===== config.mk =====
export PLATFORM = ihp-sg13g2
export DESIGN_NAME = line_steer_ctrl
export DESIGN_NICKNAME = d
export VERILOG_FILES = /design/src/rtl/line_steer_ctrl.sv
export SDC_FILE = /design/constraint.sdc
export NUM_CORES = 1
export LEC_CHECK = 0
export BUFFER_PORTS_ARGS = -buffer_cell sg13g2_buf_2
export CAP_MARGIN = 5
export CORE_ASPECT_RATIO = 1.25
export CORE_MARGIN = 20
export CORE_UTILIZATION = 55
export CTS_BUF_LIST = sg13g2_buf_16
export DETAILED_ROUTE_END_ITERATION = 8
export GPL_ROUTABILITY_DRIVEN = 1
export PLACE_DENSITY = 0.74
export SYNTH_ARGS = -nofsm -noshare
export SYNTH_HDL_FRONTEND = slang
export SYNTH_SLANG_ARGS = --single-unit

===== constraint.sdc =====
create_clock -name clk -period 1.51 [get_ports clk]
set_input_delay 0.0755 -clock clk [delete_from_list [all_inputs] [get_ports clk]]
set_output_delay 0.0755 -clock clk [all_outputs]
set_load 0.005 [all_outputs]

===== src/rtl/line_steer_ctrl.sv =====
// line_steer_ctrl: line-follower steering controller.
// Raw active-low sensors are synchronised, inverted and debounced per bit;
// the debounced vector is decoded into a steering state that drives a
// registered {turn, mode} command on dir (mirrored on led).
// Optional feature: define LINE_STEER_SEARCH_EN to pivot toward the last
// known side when the line is lost, giving up to STOP after SEARCH_CYCLES.
//
// state    | meaning
// ---------+--------------------------------------------------------
// STOP   0 | halted (conflict, lost line, or reset)
// FOLLOW 1 | both centre sensors on line, drive straight
// VEER_L 2 | left centre only, gentle left (hard after HARD_CYCLES)
// VEER_R 3 | right centre only, gentle right (hard after HARD_CYCLES)
// TURN_L 4 | outer left seen, pivot left for at least CORNER_CYCLES
// TURN_R 5 | outer right seen, pivot right for at least CORNER_CYCLES
// SEARCH 6 | line lost, pivot toward last side (optional feature)
module line_steer_ctrl #(
    parameter int N_SENS        = 4,
    parameter int DEB_CYCLES    = 12_500_000,
    parameter int CORNER_CYCLES = 50_000_000,
    parameter int HARD_CYCLES   = 25_000_000,
    parameter int SEARCH_CYCLES = 100_000_000
) (
    input  logic              clk,
    input  logic              rst,
    input  logic [N_SENS-1:0] sens_n,
    output logic [3:0]        dir,
    output logic [3:0]        led,
    output logic [N_SENS-1:0] line,
    output logic [2:0]        state
);

    localparam int DW = $clog2(DEB_CYCLES + 1);
    localparam logic [DW-1:0] DEB_LAST = DW'(DEB_CYCLES - 1);

    // One shared state timer, wide enough for the longest interval.
    localparam int T_A   = (CORNER_CYCLES > HARD_CYCLES) ? CORNER_CYCLES : HARD_CYCLES;
    localparam int T_MAX = (SEARCH_CYCLES > T_A) ? SEARCH_CYCLES : T_A;
    localparam int TW    = $clog2(T_MAX + 1);
    localparam logic [TW-1:0] TMR_SAT     = '1;
    localparam logic [TW-1:0] HARD_LAST   = TW'(HARD_CYCLES - 1);
    localparam logic [TW-1:0] CORNER_LAST = TW'(CORNER_CYCLES - 1);
`ifdef LINE_STEER_SEARCH_EN
    localparam logic [TW-1:0] SEARCH_LAST = TW'(SEARCH_CYCLES - 1);
`endif

    typedef enum logic [2:0] {
        S_STOP   = 3'd0,
        S_FOLLOW = 3'd1,
        S_VEER_L = 3'd2,
        S_VEER_R = 3'd3,
        S_TURN_L = 3'd4,
        S_TURN_R = 3'd5
`ifdef LINE_STEER_SEARCH_EN
        , S_SEARCH = 3'd6
`endif
    } st_t;

    logic [N_SENS-1:0] sync1, sync2;
    logic [DW-1:0]     deb_cnt [N_SENS];
    logic [TW-1:0]     tmr;
    st_t               st, nxt, dec_st, lost_st;
    logic              cl, cr, ol, orr, lost;
    logic              veer_hard;
`ifdef LINE_STEER_SEARCH_EN
    logic              srch_r;
    logic              srch_side;
`endif

    // Two-flop synchroniser; inversion at the input so reset means "no line".
    always_ff @(posedge clk) begin
        if (rst) begin
            sync1 <= '0;
            sync2 <= '0;
        end else begin
            sync1 <= ~sens_n;
            sync2 <= sync1;
        end
    end

    // Per-bit debounce: line flips after DEB_CYCLES consecutive disagreements.
    always_ff @(posedge clk) begin
        if (rst) begin
            line <= '0;
            for (int i = 0; i < N_SENS; i++) deb_cnt[i] <= '0;
        end else begin
            for (int i = 0; i < N_SENS; i++) begin
                if (sync2[i] == line[i]) begin
                    deb_cnt[i] <= '0;
                end else if (deb_cnt[i] >= DEB_LAST) begin
                    line[i]    <= sync2[i];
                    deb_cnt[i] <= '0;
                end else begin
                    deb_cnt[i] <= deb_cnt[i] + DW'(1);
                end
            end
        end
    end

    assign cl   = line[N_SENS/2-1];
    assign cr   = line[N_SENS/2];
    assign ol   = |line[N_SENS/2-2:0];
    assign orr  = |line[N_SENS-1:N_SENS/2+1];
    assign lost = ~|line;

    // Priority decode of the debounced sensor groups (LOST handled apart).
    always_comb begin
        dec_st = S_STOP;
        if (ol && orr)     dec_st = S_STOP;
        else if (ol)       dec_st = S_TURN_L;
        else if (orr)      dec_st = S_TURN_R;
        else if (cl && cr) dec_st = S_FOLLOW;
        else if (cl)       dec_st = S_VEER_L;
        else if (cr)       dec_st = S_VEER_R;
    end

    // Where a lost line leads from the current state.
    always_comb begin
        lost_st = S_STOP;
`ifdef LINE_STEER_SEARCH_EN
        if (st == S_VEER_L || st == S_TURN_L || st == S_VEER_R || st == S_TURN_R)
            lost_st = S_SEARCH;
        else if (st == S_SEARCH)
            lost_st = S_SEARCH;
`endif
    end

    // Next-state selection.
    always_comb begin
        nxt = st;
        case (st)
            S_STOP:
                if (!lost && dec_st != S_STOP) nxt = dec_st;
            S_FOLLOW, S_VEER_L, S_VEER_R:
                nxt = lost ? lost_st : dec_st;
            S_TURN_L, S_TURN_R:
                if (tmr >= CORNER_LAST) begin
                    if (lost)                    nxt = lost_st;
                    else if (dec_st == S_STOP)   nxt = S_STOP;
                    else if (dec_st == S_FOLLOW) nxt = S_FOLLOW;
                end
`ifdef LINE_STEER_SEARCH_EN
            S_SEARCH:
                if (!lost)                    nxt = dec_st;
                else if (tmr >= SEARCH_LAST)  nxt = S_STOP;
`endif
            default:
                nxt = S_STOP;
        endcase
    end

    assign veer_hard = (nxt == st) && (tmr >= HARD_LAST);

`ifdef LINE_STEER_SEARCH_EN
    // Side to pivot while searching: captured on entry, held afterwards.
    assign srch_side = (nxt == S_SEARCH && st != S_SEARCH) ?
                       (st == S_VEER_R || st == S_TURN_R) : srch_r;
`endif

    // State, timer and registered steering command.
    always_ff @(posedge clk) begin
        if (rst) begin
            st  <= S_STOP;
            tmr <= '0;
            dir <= 4'b1111;
`ifdef LINE_STEER_SEARCH_EN
            srch_r <= 1'b0;
`endif
        end else begin
            st <= nxt;
            if (nxt != st)         tmr <= '0;
            else if (tmr != TMR_SAT) tmr <= tmr + TW'(1);
`ifdef LINE_STEER_SEARCH_EN
            srch_r <= srch_side;
`endif
            case (nxt)
                S_FOLLOW: dir <= 4'b0000;
                S_VEER_L: dir <= {2'b01, veer_hard ? 2'b10 : 2'b01};
                S_VEER_R: dir <= {2'b10, veer_hard ? 2'b10 : 2'b01};
                S_TURN_L: dir <= 4'b0111;
                S_TURN_R: dir <= 4'b1011;
`ifdef LINE_STEER_SEARCH_EN
                S_SEARCH: dir <= {srch_side ? 2'b10 : 2'b01, 2'b11};
`endif
                default:  dir <= 4'b1111;
            endcase
        end
    end

    assign led   = dir;
    assign state = st;

endmodule


==> results of run 1 <==
==> kinds of logic after synthesis <==
logic type | synth area share, %
muxes | 0.549
other | 0.0549
xor gates and xnor gates | 12.4
and+or+nand+nor | 24.9
AOI/OAI and AO/OA | 4.28
buffers and inverters | 5.14
DFF | 52.7
==> cell usage in the layout, fill, tap and decap left out, types with 6 or more instances in the layout <==
cell type	n
sg13g2_a21oi_1	17
sg13g2_a221oi_1	8
sg13g2_and2_1	15
sg13g2_and3_1	11
sg13g2_and4_1	7
sg13g2_buf_1	54
sg13g2_buf_16	49
sg13g2_buf_2	32
sg13g2_buf_4	6
sg13g2_dfrbpq_1	141
sg13g2_inv_1	39
sg13g2_nand2_1	40
sg13g2_nand3_1	35
sg13g2_nand4_1	32
sg13g2_nor2_1	108
sg13g2_nor2b_1	14
sg13g2_nor3_1	60
sg13g2_nor4_1	10
sg13g2_o21ai_1	21
sg13g2_or2_1	7
sg13g2_or4_1	7
sg13g2_tiehi	142
sg13g2_xnor2_1	53
sg13g2_xor2_1	60
==> worst min-delay path, stage by stage <==
cell and delay [ns]:
sg13g2_buf_2 0.06, sg13g2_inv_1 0.10, sg13g2_and2_1 0.09
==> final cells by class <==
type                       instances  area [um^2]
clock buffer                      49         2220
clock inverter                    14         76.2
fill                            1024         6600
inverter                          25          136
multi-input combinational        535         5610
sequential                       142         6960
tie                              142         1030
timing repair buffer              98          882
==> path summary, 6_finish.rpt <==
path,startpoint,to
max,tmr[13]$_SDFFE_PP0P_,tmr[18]$_SDFFE_PP0P_
min,rst,line[1]$_SDFFE_PP0P_
max reg2reg,tmr[13]$_SDFFE_PP0P_,tmr[18]$_SDFFE_PP0P_
min reg2reg,sync1[0]$_SDFF_PP0_,sync2[0]$_SDFF_PP0_
==> per-layer routing <==
metal,vias up,wire [um],track usage [%]
Metal1,3017,-,-
Metal2,2407,12300,20.6
Metal3,95,7440,9.98
Metal4,0,458,0.0474
Metal5,-,0,0
==> power breakdown <==
group	switching (mW)	total (mW)	internal, mW
registers	0.00836	5.12	5.11
logic	0.0804	0.113	0.0328
clock network	1.59	6.31	4.72
==> registers in the layout (all words and copies together) (netlist names) <==
name     count
tmr         27
sync2        4
dir          4
line         4
state        3
deb_cnt     96
sync1        4
==> per-stage QoR <==
step / utilization, % / TNS (ns) / hold WS (ns) / power (mW)
after floorplan: - / 0 / 0.131 / 5.23
after global placement: 60.9 / 0 / 0.203 / 5.25
after detailed placement: 60.9 / -0.0875 / 0.206 / 5.25
after CTS: 71.0 / 0 / 0.0911 / 11.6
after global routing: 72.0 / -0.0826 / 0.0897 / 11.8
final: 72.0 / 0 / 0.0853 / 11.5
==> what timing repair did <==
action / CTS / global route
setup buffers: 1 / 20
setup endpoints to repair: 9 / 89
hold buffers: 4 / 0
endpoints found under the hold margin: 4 / 0
resized for setup: 0 / 11
pin swaps: 2 / 12
==> impl_results.rst, run 1 <==
.. list-table::
   :header-rows: 1

   * - Metric
     - Value
   * - Leading cell types by total area after synthesis
     - sg13g2_dfrbpq_1 (53%), sg13g2_xor2_1 (6.6%), sg13g2_nor2_1 (6.0%)
   * - Largest delay contributor family on the critical path
     - simple AND/OR/NAND/NOR gates
   * - Library cell occupying the most area in the post-synthesis netlist
     - sg13g2_dfrbpq_1
   * - TritonCTS buffer count
     - 49
   * - Synth cell types
     - 33
   * - Critical path start-end classification
     - flop to flop
   * - Critical Path Fanout Max
     - 7
   * - Starting density of the core
     - a little under three fifths
   * - Min-Delay Path Depth
     - 3
   * - Clock latency on the worst-skew pair
     - 0.28 ns
   * - Count of final hold-check violations
     - 0
   * - Max Freq
     - slightly above 700 MHz
   * - Post-route standard cell area excluding fillers
     - 16900 um^2
   * - Initial antenna violation count
     - 0
   * - Number of I/O port buffers
     - 20
   * - Power density cells
     - between 600 and 700 nW/um^2
   * - Cell leakage power
     - 530 nW
   * - Number of global-route vias before repair
     - approximately 5600
   * - Detailed placer's ending HPWL
     - 14.1 mm
   * - Number of setup violations in the final report
     - 0
   * - Post-route antenna net violation count
     - 0
   * - Post-synthesis instance area
     - around 13000 um^2
   * - Relative max-transition margin
     - between 80% and 90%
   * - Synth Instances
     - approximately 760
   * - Chip Height
     - 213 um
   * - CP max stage delay
     - 0.23 ns
   * - Area after detailed placement
     - 14300 um^2
   * - Number of cells on the critical path
     - 9
   * - Number of storage elements in the synthesis netlist
     - 142
   * - CTS tree
     - done
   * - Worst Hold Class
     - input port to flop
   * - Max-fanout violation count
     - 1
   * - Number of clock sinks
     - 142
   * - Most frequent cell after synthesis
     - sg13g2_dfrbpq_1
   * - Cell with the biggest individual delay on the critical path
     - sg13g2_dfrbpq_1
   * - Period utilization
     - 93.6%
   * - Result of the run
     - finished with violations
   * - Setup ws final
     - between 0.09 and 0.1 ns
   * - Flip-flop cell with the highest count after synthesis
     - sg13g2_dfrbpq_1
   * - Final wirelength
     - 20.2 mm
   * - Post-layout min period
     - 1.41 ns
   * - Nature of the critical path startpoint
     - flop
   * - Diode count
     - 0
   * - Standard-cell row count
     - 45
   * - IO Count
     - 21
   * - Placement-stage worst setup slack
     - -0.0180 ns
   * - Portion of synthesized cell area occupied by the leading cell type
     - 52.7%
   * - Vias/cell
     - 5.49
   * - Max H-tree Level
     - 5
   * - CTS max path bufs
     - 3
   * - Most common library cells after synthesis
     - sg13g2_dfrbpq_1 (142), sg13g2_nor2_1 (109), sg13g2_nor3_1 (61)
   * - CP Data Required Time
     - about 1.7 ns
   * - Failing checks
     - max-fanout violations
   * - Drt wl/cell
     - between 20 and 25 um
   * - Fraction of final layout cells with drive strength greater than 1
     - between 10% and 20%
   * - Number of maximum-capacitance violations
     - 0
   * - Largest vdd supply drop
     - 0.00475 V
   * - Number of warnings issued by yosys
     - 1
   * - Count of cells along the worst register-to-register path
     - 9
   * - Ordered list of cells on the worst path
     - nand4_1, buf_2, or4_1, a21oi_2, o21ai_1, nand3_1, buf_2, buf_1, nor2_1
   * - Core Region
     - 23500 um^2
   * - Initial detailed-routing violation count
     - approximately 210
   * - Total iterations of the first detailed-routing run
     - 4
   * - Post-Layout Cell Count
     - 1005
   * - Last weighted congestion value of the routability-driven placer
     - 0.473
   * - Remaining routing DRC violations
     - 0
   * - Instance count after placement with tap cells included
     - approximately 900
   * - Nature of the critical path endpoint
     - flop
   * - Die Outline Area
     - 38100 um^2
   * - Critical path arrival
     - 1.57 ns
   * - R2R setup slack
     - 0.1 ns
   * - Pin count of the biggest net entering global routing
     - 17
   * - Layout-stage area growth over the synthesis result
     - 28.1%
   * - Wire length of the first global-routing pass
     - 33.3 mm
   * - Number of slew-limit violations in the final report
     - 0
   * - Total number of vias
     - 5519
   * - Actual transition at the worst max-transition pin
     - 0.301 ns
   * - Overflow after GRT
     - 0
   * - Final net count
     - roughly 1000
   * - GRT Util Overall
     - 7.37%
   * - Total number of tap cells
     - 0
   * - Clock edge transition at the registers on the reported setup and hold paths
     - 0.02 ns
   * - Clock tree root buffer cell
     - sg13g2_buf_16
   * - Chip width
     - 179 um
   * - Avg Cell Area, Syn
     - 17.5 um^2
   * - Most used cell along the critical path
     - sg13g2_buf_2
   * - Buf+Inv Stages, Crit Path
     - 3
   * - Post-route clock skew
     - 0.00943 ns
   * - Share of synthesized area occupied by flip-flops and latches
     - 52.7%
Note: power is estimated with default switching activity, not from simulation.
==> inputs of run 2 (changes only) <==
ABC_AREA = 1   (was unset)
CORE_MARGIN = unset   (was 20)
PLACE_DENSITY = 0.75   (was 0.74)
==> impl_results.rst, run 2 <==
.. list-table::
   :header-rows: 1

   * - Metric
     - Value
   * - Result of the run
     - finished with violations
   * - Failing checks
     - max-fanout violations, negative setup slack
   * - Largest delay contributor family on the critical path
     - buffers and inverters
   * - R2R setup slack
     - -0.10 ns
   * - Clock tree root buffer cell
     - sg13g2_buf_16
   * - Initial antenna violation count
     - 0
   * - Largest vdd supply drop
     - approximately 0.014 V
   * - Largest registers
     - deb_cnt (96), tmr (27)
   * - Actual transition at the worst max-transition pin
     - 0.284 ns
   * - IO Count
     - 21
   * - Core Region
     - 22400 um^2
   * - Setup ws final
     - -0.104 ns
   * - Number of warnings issued by yosys
     - 1
   * - Pin count of the biggest net entering global routing
     - 17
   * - Max-fanout violation count
     - 1
   * - Source of the worst hold timing path
     - rst
   * - Last weighted congestion value of the routability-driven placer
     - roughly 0.5
   * - Post-Layout Cell Count
     - 1243
   * - Final wirelength
     - 24.6 mm
   * - Largest register by flop count
     - deb_cnt
   * - Period utilization
     - 107%
   * - Avg Cell Area, Syn
     - 15.2 um^2
   * - Number of I/O port buffers
     - 20
   * - Part of the total power dissipated in combinational logic
     - 1.3%
   * - Area used by multi-input combinational logic
     - 5390 um^2
   * - TritonCTS buffer count
     - 49
   * - Total iterations of the first detailed-routing run
     - 4
   * - Number of global-route vias before repair
     - 5956
   * - Flip-flop cell with the highest count after synthesis
     - sg13g2_dfrbpq_1
   * - Worst Hold Class
     - input port to flop
   * - Capture point of the worst reg-to-reg path
     - tmr[11]$_SDFFE_PP0P_
   * - Share of synthesized area occupied by flip-flops and latches
     - 55.4%
   * - Switching power total
     - 1.75 mW
   * - Cell with the biggest individual delay on the critical path
     - sg13g2_dfrbpq_2
   * - Vias/cell
     - approximately 5.3
   * - Most used cell along the critical path
     - sg13g2_buf_1
   * - Detailed placer's ending HPWL
     - 12.7 mm
   * - Area occupied by registers
     - 6970 um^2
   * - Sequential group share of total power
     - between 40% and 50%
   * - GR Metal4 Demand/Resource
     - 0.167%
   * - CP max stage delay
     - between 0.15 and 0.2 ns
   * - Switching fraction of total power
     - 15.1%
   * - Ordered list of cells on the worst path
     - nand2_2, nor2_2, nand3_1, buf_1, nor2_2, nand4_1, buf_1, buf_1, buf_1, buf_1, buf_1, buf_1, buf_1, buf_1, xnor2_1, nor2_1, nor2_1
   * - Number of storage elements in the synthesis netlist
     - 142
   * - CP Data Required Time
     - ~1.7 ns
   * - Worst hold endpoint
     - line[1]$_SDFFE_PP0P_
   * - Number of maximum-capacitance violations
     - 0
   * - Critical path start-end classification
     - flop to flop
   * - Setup repair after global routing missed its margin
     - yes
   * - CTS max path bufs
     - 3
   * - Layout-stage area growth over the synthesis result
     - 47.9%
   * - Initial detailed-routing violation count
     - 390
   * - Most common cell after layout, fill and taps aside
     - sg13g2_buf_1
   * - Most common library cells after synthesis
     - sg13g2_dfrbpq_1 (142), sg13g2_nor2_1 (130), sg13g2_inv_1 (126)
   * - Metal2 layer usage reported by global route
     - 22.7%
   * - Post-route standard cell area excluding fillers
     - 18600 um^2
   * - Launching point of the worst reg2reg path
     - tmr[4]$_SDFFE_PP0P_
   * - Nature of the critical path endpoint
     - flop
   * - Overflow after GRT
     - 0
   * - Area after detailed placement
     - between 10000 and 15000 um^2
   * - Number of flip-flops in the largest register
     - 96
   * - Post-layout min period
     - 1.61 ns
   * - Library cell occupying the most area in the post-synthesis netlist
     - sg13g2_dfrbpq_1
   * - Top library cells by usage in the layout, fill and taps aside
     - sg13g2_buf_1 (153), sg13g2_tiehi (142), sg13g2_dfrbpq_1 (132)
   * - Detailed-routed wire length on Metal3
     - approximately 8.4 mm
   * - Clock latency on the worst-skew pair
     - 0.29 ns
   * - Fraction of final layout cells with drive strength greater than 1
     - 23.9%
   * - Count of cells along the worst register-to-register path
     - 17
   * - Leading cell types by total area after synthesis
     - sg13g2_dfrbpq_1 (55%), sg13g2_nor2_1 (7.5%), sg13g2_nor3_1 (6.2%)
   * - Instance count after placement with tap cells included
     - around 1100
   * - Post-route clock skew
     - 0.0115 ns
   * - Power density cells
     - ~630 nW/um^2
   * - GRT Util Overall
     - 8.17%
   * - Min-Delay Path Depth
     - 4
   * - Final net count
     - 1237
   * - Total power after layout
     - 11.6 mW
   * - Sum of negative setup slack
     - -2.03 ns
   * - Clock share of power
     - roughly 55%
   * - Wire length of the first global-routing pass
     - 34.1 mm
   * - Portion of synthesized cell area occupied by the leading cell type
     - between 50 and 60%
   * - Post-route antenna net violation count
     - 0
   * - Most frequent cell after synthesis
     - sg13g2_dfrbpq_1
   * - Post-synthesis instance area
     - 12600 um^2
   * - Nature of the critical path startpoint
     - flop
   * - Synth Instances
     - 829
   * - Number of clock sinks
     - 142
   * - Critical path arrival
     - 1.79 ns
   * - Drt wl/cell
     - 19.8 um
   * - Total number of tap cells
     - 0
   * - Max Freq
     - between 600 and 700 MHz
   * - Die Outline Area
     - 34700 um^2
   * - Diode count
     - 0
   * - Critical Path Fanout Max
     - 2
   * - Starting density of the core
     - ~56%
   * - Metal2 wire length
     - 15.0 mm
   * - CTS tree
     - done
   * - Max H-tree Level
     - 5
   * - Number of slew-limit violations in the final report
     - 0
   * - Relative max-transition margin
     - 88.7%
   * - Detail Route Metal4 WL
     - around 1.1 mm
   * - Remaining routing DRC violations
     - 0
   * - Clock edge transition at the registers on the reported setup and hold paths
     - 0.02 ns
   * - Cell leakage power
     - approximately 410 nW
   * - Count of final hold-check violations
     - 0
   * - Synth cell types
     - 27
   * - Filler instances
     - 746
   * - Total number of vias
     - 6565
   * - Chip Height
     - 204 um
   * - Number of setup violations in the final report
     - 49
   * - Cell-internal power
     - 9.88 mW
   * - Standard-cell row count
     - 44
   * - Buf+Inv Stages, Crit Path
     - 9
   * - Global-route Metal3 utilization
     - 11.0%
   * - Min Hold Slack
     - between 0.15 and 0.2 ns
   * - Chip width
     - 170 um
   * - Global-route layer with the greatest usage
     - Metal2
run 2: cell types whose count changed after synthesis, moves of 14 or more:
cell	previous run	this run
sg13g2_buf_1	33	17
sg13g2_a21oi_1	19	54
sg13g2_inv_1	25	126
sg13g2_and2_1	15	1
sg13g2_nand4_1	32	14
sg13g2_nand2_1	40	104
sg13g2_xor2_1	60	4
sg13g2_nor3_1	61	86
sg13g2_nor2_1	109	130
sg13g2_xnor2_1	53	17
run 2: worst max path at each step:
stage                             startpoint  depth (start not counted)  slack (ns)                   endpoint
finish                   tmr[4]$_SDFFE_PP0P_                         17       -0.10       tmr[11]$_SDFFE_PP0P_
global placement         tmr[5]$_SDFFE_PP0P_                         13       -0.10       tmr[12]$_SDFFE_PP0P_
CTS                 deb_cnt[1][1]$_SDFF_PN0_                         16       -0.03  deb_cnt[1][21]$_SDFF_PN0_
floorplan           deb_cnt[2][1]$_SDFF_PN0_                         12      -0.007  deb_cnt[2][23]$_SDFF_PN0_
global route             tmr[4]$_SDFFE_PP0P_                         16       -0.21       tmr[16]$_SDFFE_PP0P_
detailed placement       tmr[3]$_SDFFE_PP0P_                         18       -0.13       tmr[20]$_SDFFE_PP0P_
run 2: final cells by class:
class                      instances  area share (%)
timing repair buffer             230            11.6
inverter                         128            3.96
clock inverter                    14           0.410
tie                              142            5.54
clock buffer                      49            12.0
multi-input combinational        538            29.0
sequential                       142            37.5
run 2: routing by layer:
metal / part of all wire (%) / vias to the layer above
Metal5: 0.077 / -
Metal3: 34 / 201
Metal4: 4.5 / 2
Metal2: 61 / 2893
Metal1: - / 3469
run 2: repair_timing:
item | CTS | global route
setup buffers | 68 | 57
pin swaps | 21 | 67
endpoints found under the hold margin | 4 | 0
gates resized for setup | 44 | 152
hold buffers | 8 | 0
endpoints found under the setup margin | 58 | 121
run 2: power by group through the flow:
stage / clock network (mW) / registers, mW / logic [mW]
final: 6.38 / 5.12 / 0.147
after global routing: 6.61 / 5.12 / 0.165
after CTS: 6.37 / 5.11 / 0.119
after detailed placement: 0 / 5.15 / 0.104
after global placement: 0 / 5.15 / 0.102
after floorplan: 0 / 5.15 / 0.0685
run 2: worst reg2reg max path, stage delays in order, from the launching register on:
cell	delay [ns]
sg13g2_dfrbpq_2	0.18
sg13g2_nand2_2	0.05
sg13g2_nor2_2	0.06
sg13g2_nand3_1	0.10
sg13g2_buf_1	0.11
sg13g2_nor2_2	0.05
sg13g2_nand4_1	0.16
sg13g2_buf_1	0.12
sg13g2_buf_1	0.07
sg13g2_buf_1	0.07
sg13g2_buf_1	0.06
sg13g2_buf_1	0.07
sg13g2_buf_1	0.06
sg13g2_buf_1	0.07
sg13g2_buf_1	0.07
sg13g2_xnor2_1	0.09
sg13g2_nor2_1	0.06
sg13g2_nor2_1	0.03
run 2: through the flow:
| stage | utilization (%) | setup WS, ns |
|---|---|---|
| after floorplan | - | -0.00728 |
| after global placement | 64.5 | -0.102 |
| after detailed placement | 64.5 | -0.129 |
| after CTS | 78.3 | -0.0346 |
| after global routing | 82.9 | -0.212 |
| final | 82.9 | -0.104 |
run 2: cells by family after synthesis:
kind of cell	Yosys count	share of synthesized area, %
AOI/OAI and AO/OA	85	6.22
xor gates and xnor gates	21	2.43
buffers and inverters	148	6.77
DFF	142	55.4
other	1	0.0578
and+or+nand+nor	432	29.1
==> inputs of run 3 (changes only) <==
SETUP_SLACK_MARGIN = 0.05   (was unset)
==> impl_results.rst, run 3 (synthesis results as in run 2) <==
.. list-table::
   :header-rows: 1

   * - Metric
     - Value
   * - Setup repair after global routing missed its margin
     - yes
   * - Largest delay contributor family on the critical path
     - simple AND/OR/NAND/NOR gates
   * - Placement-stage worst setup slack
     - -0.120 ns
   * - Critical path start-end classification
     - flop to flop
   * - IO Count
     - 21
   * - Area after detailed placement
     - 14400 um^2
   * - Worst Hold Class
     - flop to flop
   * - Fraction of final layout cells with drive strength greater than 1
     - 31.2%
   * - Power density cells
     - 606 nW/um^2
   * - Detail Route Metal4 WL
     - around 2.3 mm
   * - Pin count of the biggest net entering global routing
     - 17
   * - Detailed placer's ending HPWL
     - 13.0 mm
   * - CTS tree
     - done
   * - Chip width
     - 170 um
   * - Post-route standard cell area excluding fillers
     - 19300 um^2
   * - Total number of vias
     - 7097
   * - Clock tree root buffer cell
     - sg13g2_buf_16
   * - Initial antenna violation count
     - 0
   * - Filler instances
     - between 600 and 700
   * - CTS max path bufs
     - 3
   * - Most common cell after layout, fill and taps aside
     - sg13g2_tiehi
   * - Drt wl/cell
     - between 20 and 25 um
   * - Number of clock sinks
     - 142
   * - Last weighted congestion value of the routability-driven placer
     - roughly 0.46
   * - Cell with the biggest individual delay on the critical path
     - sg13g2_dfrbpq_2
   * - Failing checks
     - max-fanout violations, negative setup slack
   * - Nature of the critical path endpoint
     - flop
   * - Period utilization
     - 116%
   * - Number of setup violations in the final report
     - 76
   * - Detailed-routed wire length on Metal3
     - 9.40 mm
   * - Number of flip-flops in the largest register
     - 96
   * - Max Freq
     - about 570 MHz
   * - Nature of the critical path startpoint
     - flop
   * - Number of I/O port buffers
     - 20
   * - Number of global-route vias before repair
     - 6117
   * - Critical path arrival
     - 1.91 ns
   * - Chip Height
     - just over 200 um
   * - Layout-stage area growth over the synthesis result
     - 53.5%
   * - Post-route clock skew
     - about 0.0049 ns
   * - CP Data Required Time
     - 1.66 ns
   * - CP max stage delay
     - 0.19 ns
   * - Post-layout min period
     - 1.75 ns
   * - Final net count
     - between 1000 and 1500
   * - Total iterations of the first detailed-routing run
     - 5
   * - Overflow after GRT
     - 0
   * - Standard-cell row count
     - 44
   * - Die Outline Area
     - 34700 um^2
   * - Min Hold Slack
     - 0.259 ns
   * - Max-fanout violation count
     - 1
   * - Setup ws final
     - -0.245 ns
   * - Final wirelength
     - 28.4 mm
   * - Metal2 wire length
     - 16.6 mm
   * - Clock latency on the worst-skew pair
     - 0.28 ns
   * - Wire length of the first global-routing pass
     - 35.2 mm
   * - Cell leakage power
     - a little under 400 nW
   * - Remaining routing DRC violations
     - 0
   * - Number of maximum-capacitance violations
     - 0
   * - Largest register by flop count
     - deb_cnt
   * - Starting density of the core
     - 56.0%
   * - Result of the run
     - finished with violations
   * - GRT Util Overall
     - 8.46%
   * - Largest registers
     - deb_cnt (96), tmr (27)
   * - Largest vdd supply drop
     - 0.00724 V
   * - Area used by multi-input combinational logic
     - between 5000 and 6000 um^2
   * - Max H-tree Level
     - 5
   * - Total number of tap cells
     - 0
   * - Number of slew-limit violations in the final report
     - 0
   * - Buf+Inv Stages, Crit Path
     - 2
   * - Total power after layout
     - 11.7 mW
   * - Clock edge transition at the registers on the reported setup and hold paths
     - around 0.020 ns
   * - Core Region
     - approximately 22000 um^2
   * - Relative max-transition margin
     - 88.3%
   * - Initial detailed-routing violation count
     - 518
   * - Area occupied by registers
     - between 6000 and 7000 um^2
   * - Post-Layout Cell Count
     - 1237
   * - Diode count
     - 0
   * - Post-route antenna net violation count
     - 0
   * - Top library cells by usage in the layout, fill and taps aside
     - sg13g2_tiehi (142), sg13g2_buf_1 (141), sg13g2_dfrbpq_1 (128)
   * - Vias/cell
     - 5.74
   * - Instance count after placement with tap cells included
     - 1053
   * - Count of final hold-check violations
     - 0
   * - TritonCTS buffer count
     - 49
   * - Actual transition at the worst max-transition pin
     - 0.294 ns
   * - Critical Path Fanout Max
     - 6
   * - Ordered list of cells on the worst path
     - nand2_2, nor2b_2, nand2_2, nor2b_2, nand2_2, nor3_2, nand2_2, nor2_2, nand3_1, nor3_2, buf_8, nand2_2, inv_2, nand3_1, a21oi_1
   * - Most used cell along the critical path
     - sg13g2_nand2_2
run 3: changes by cell type in the layout (fill, tap and decap cells not counted), sizes merged:
cell         before  now
buf             271  267
dlygate4sd3       8    5
inv             142  143
run 3: what timing repair did:
action / in CTS / in global routing
hold buffers: 5 / 0
endpoints found under the hold margin: 7 / 0
pin swaps: 46 / 81
gates resized for setup: 72 / 221
setup buffers: 82 / 55
endpoints found under the setup margin: 90 / 129
run 3: cell type report:
| cell class | count | share of cell area (%) |
|---|---|---|
| inverter | 128 | 3.90 |
| clock buffer | 49 | 11.5 |
| multi-input combinational | 538 | 30.1 |
| sequential | 142 | 36.2 |
| timing repair buffer | 223 | 12.5 |
| tie | 142 | 5.34 |
| clock inverter | 15 | 0.423 |
run 3: where the power goes:
group / switching, mW / total [mW] / internal (mW)
registers: 0.00744 / 5.12 / 5.11
logic: 0.108 / 0.187 / 0.0781
clock network: 1.66 / 6.39 / 4.72
total: 1.78 / 11.7 / 9.91
run 3: stage by stage:
stage | TNS [ns] | utilization [%]
2_1_floorplan | -0.0190 | -
4_1_cts | 0 | 78.9
3_5_place_dp | -1.03 | 64.2
5_1_grt | -18.00 | 86.0
6_report | -5.15 | 86.0
3_3_place_gp | -0.354 | 64.2
run 3: path summary, 6_finish.rpt:
path | slack [ns] | from | endpoint | cells after the start
setup / recovery | -0.24 | deb_cnt[3][0]$_SDFF_PN0_ | deb_cnt[3][21]$_SDFF_PN0_ | 15
hold / removal | 0.26 | sync1[2]$_SDFF_PP0_ | sync2[2]$_SDFF_PP0_ | 1
setup reg to reg | -0.24 | deb_cnt[3][0]$_SDFF_PN0_ | deb_cnt[3][21]$_SDFF_PN0_ | 15
hold reg to reg | 0.26 | sync1[2]$_SDFF_PP0_ | sync2[2]$_SDFF_PP0_ | 1
run 3: routing by layer:
| layer | up-vias | share of wire [%] | global-route usage, % |
|---|---|---|---|
| Metal1 | 3457 | - | - |
| Metal3 | 374 | 33 | 11.4 |
| Metal2 | 3264 | 59 | 23.6 |
| Metal5 | - | 0.042 | 0 |
| Metal4 | 2 | 8.2 | 0.167 |
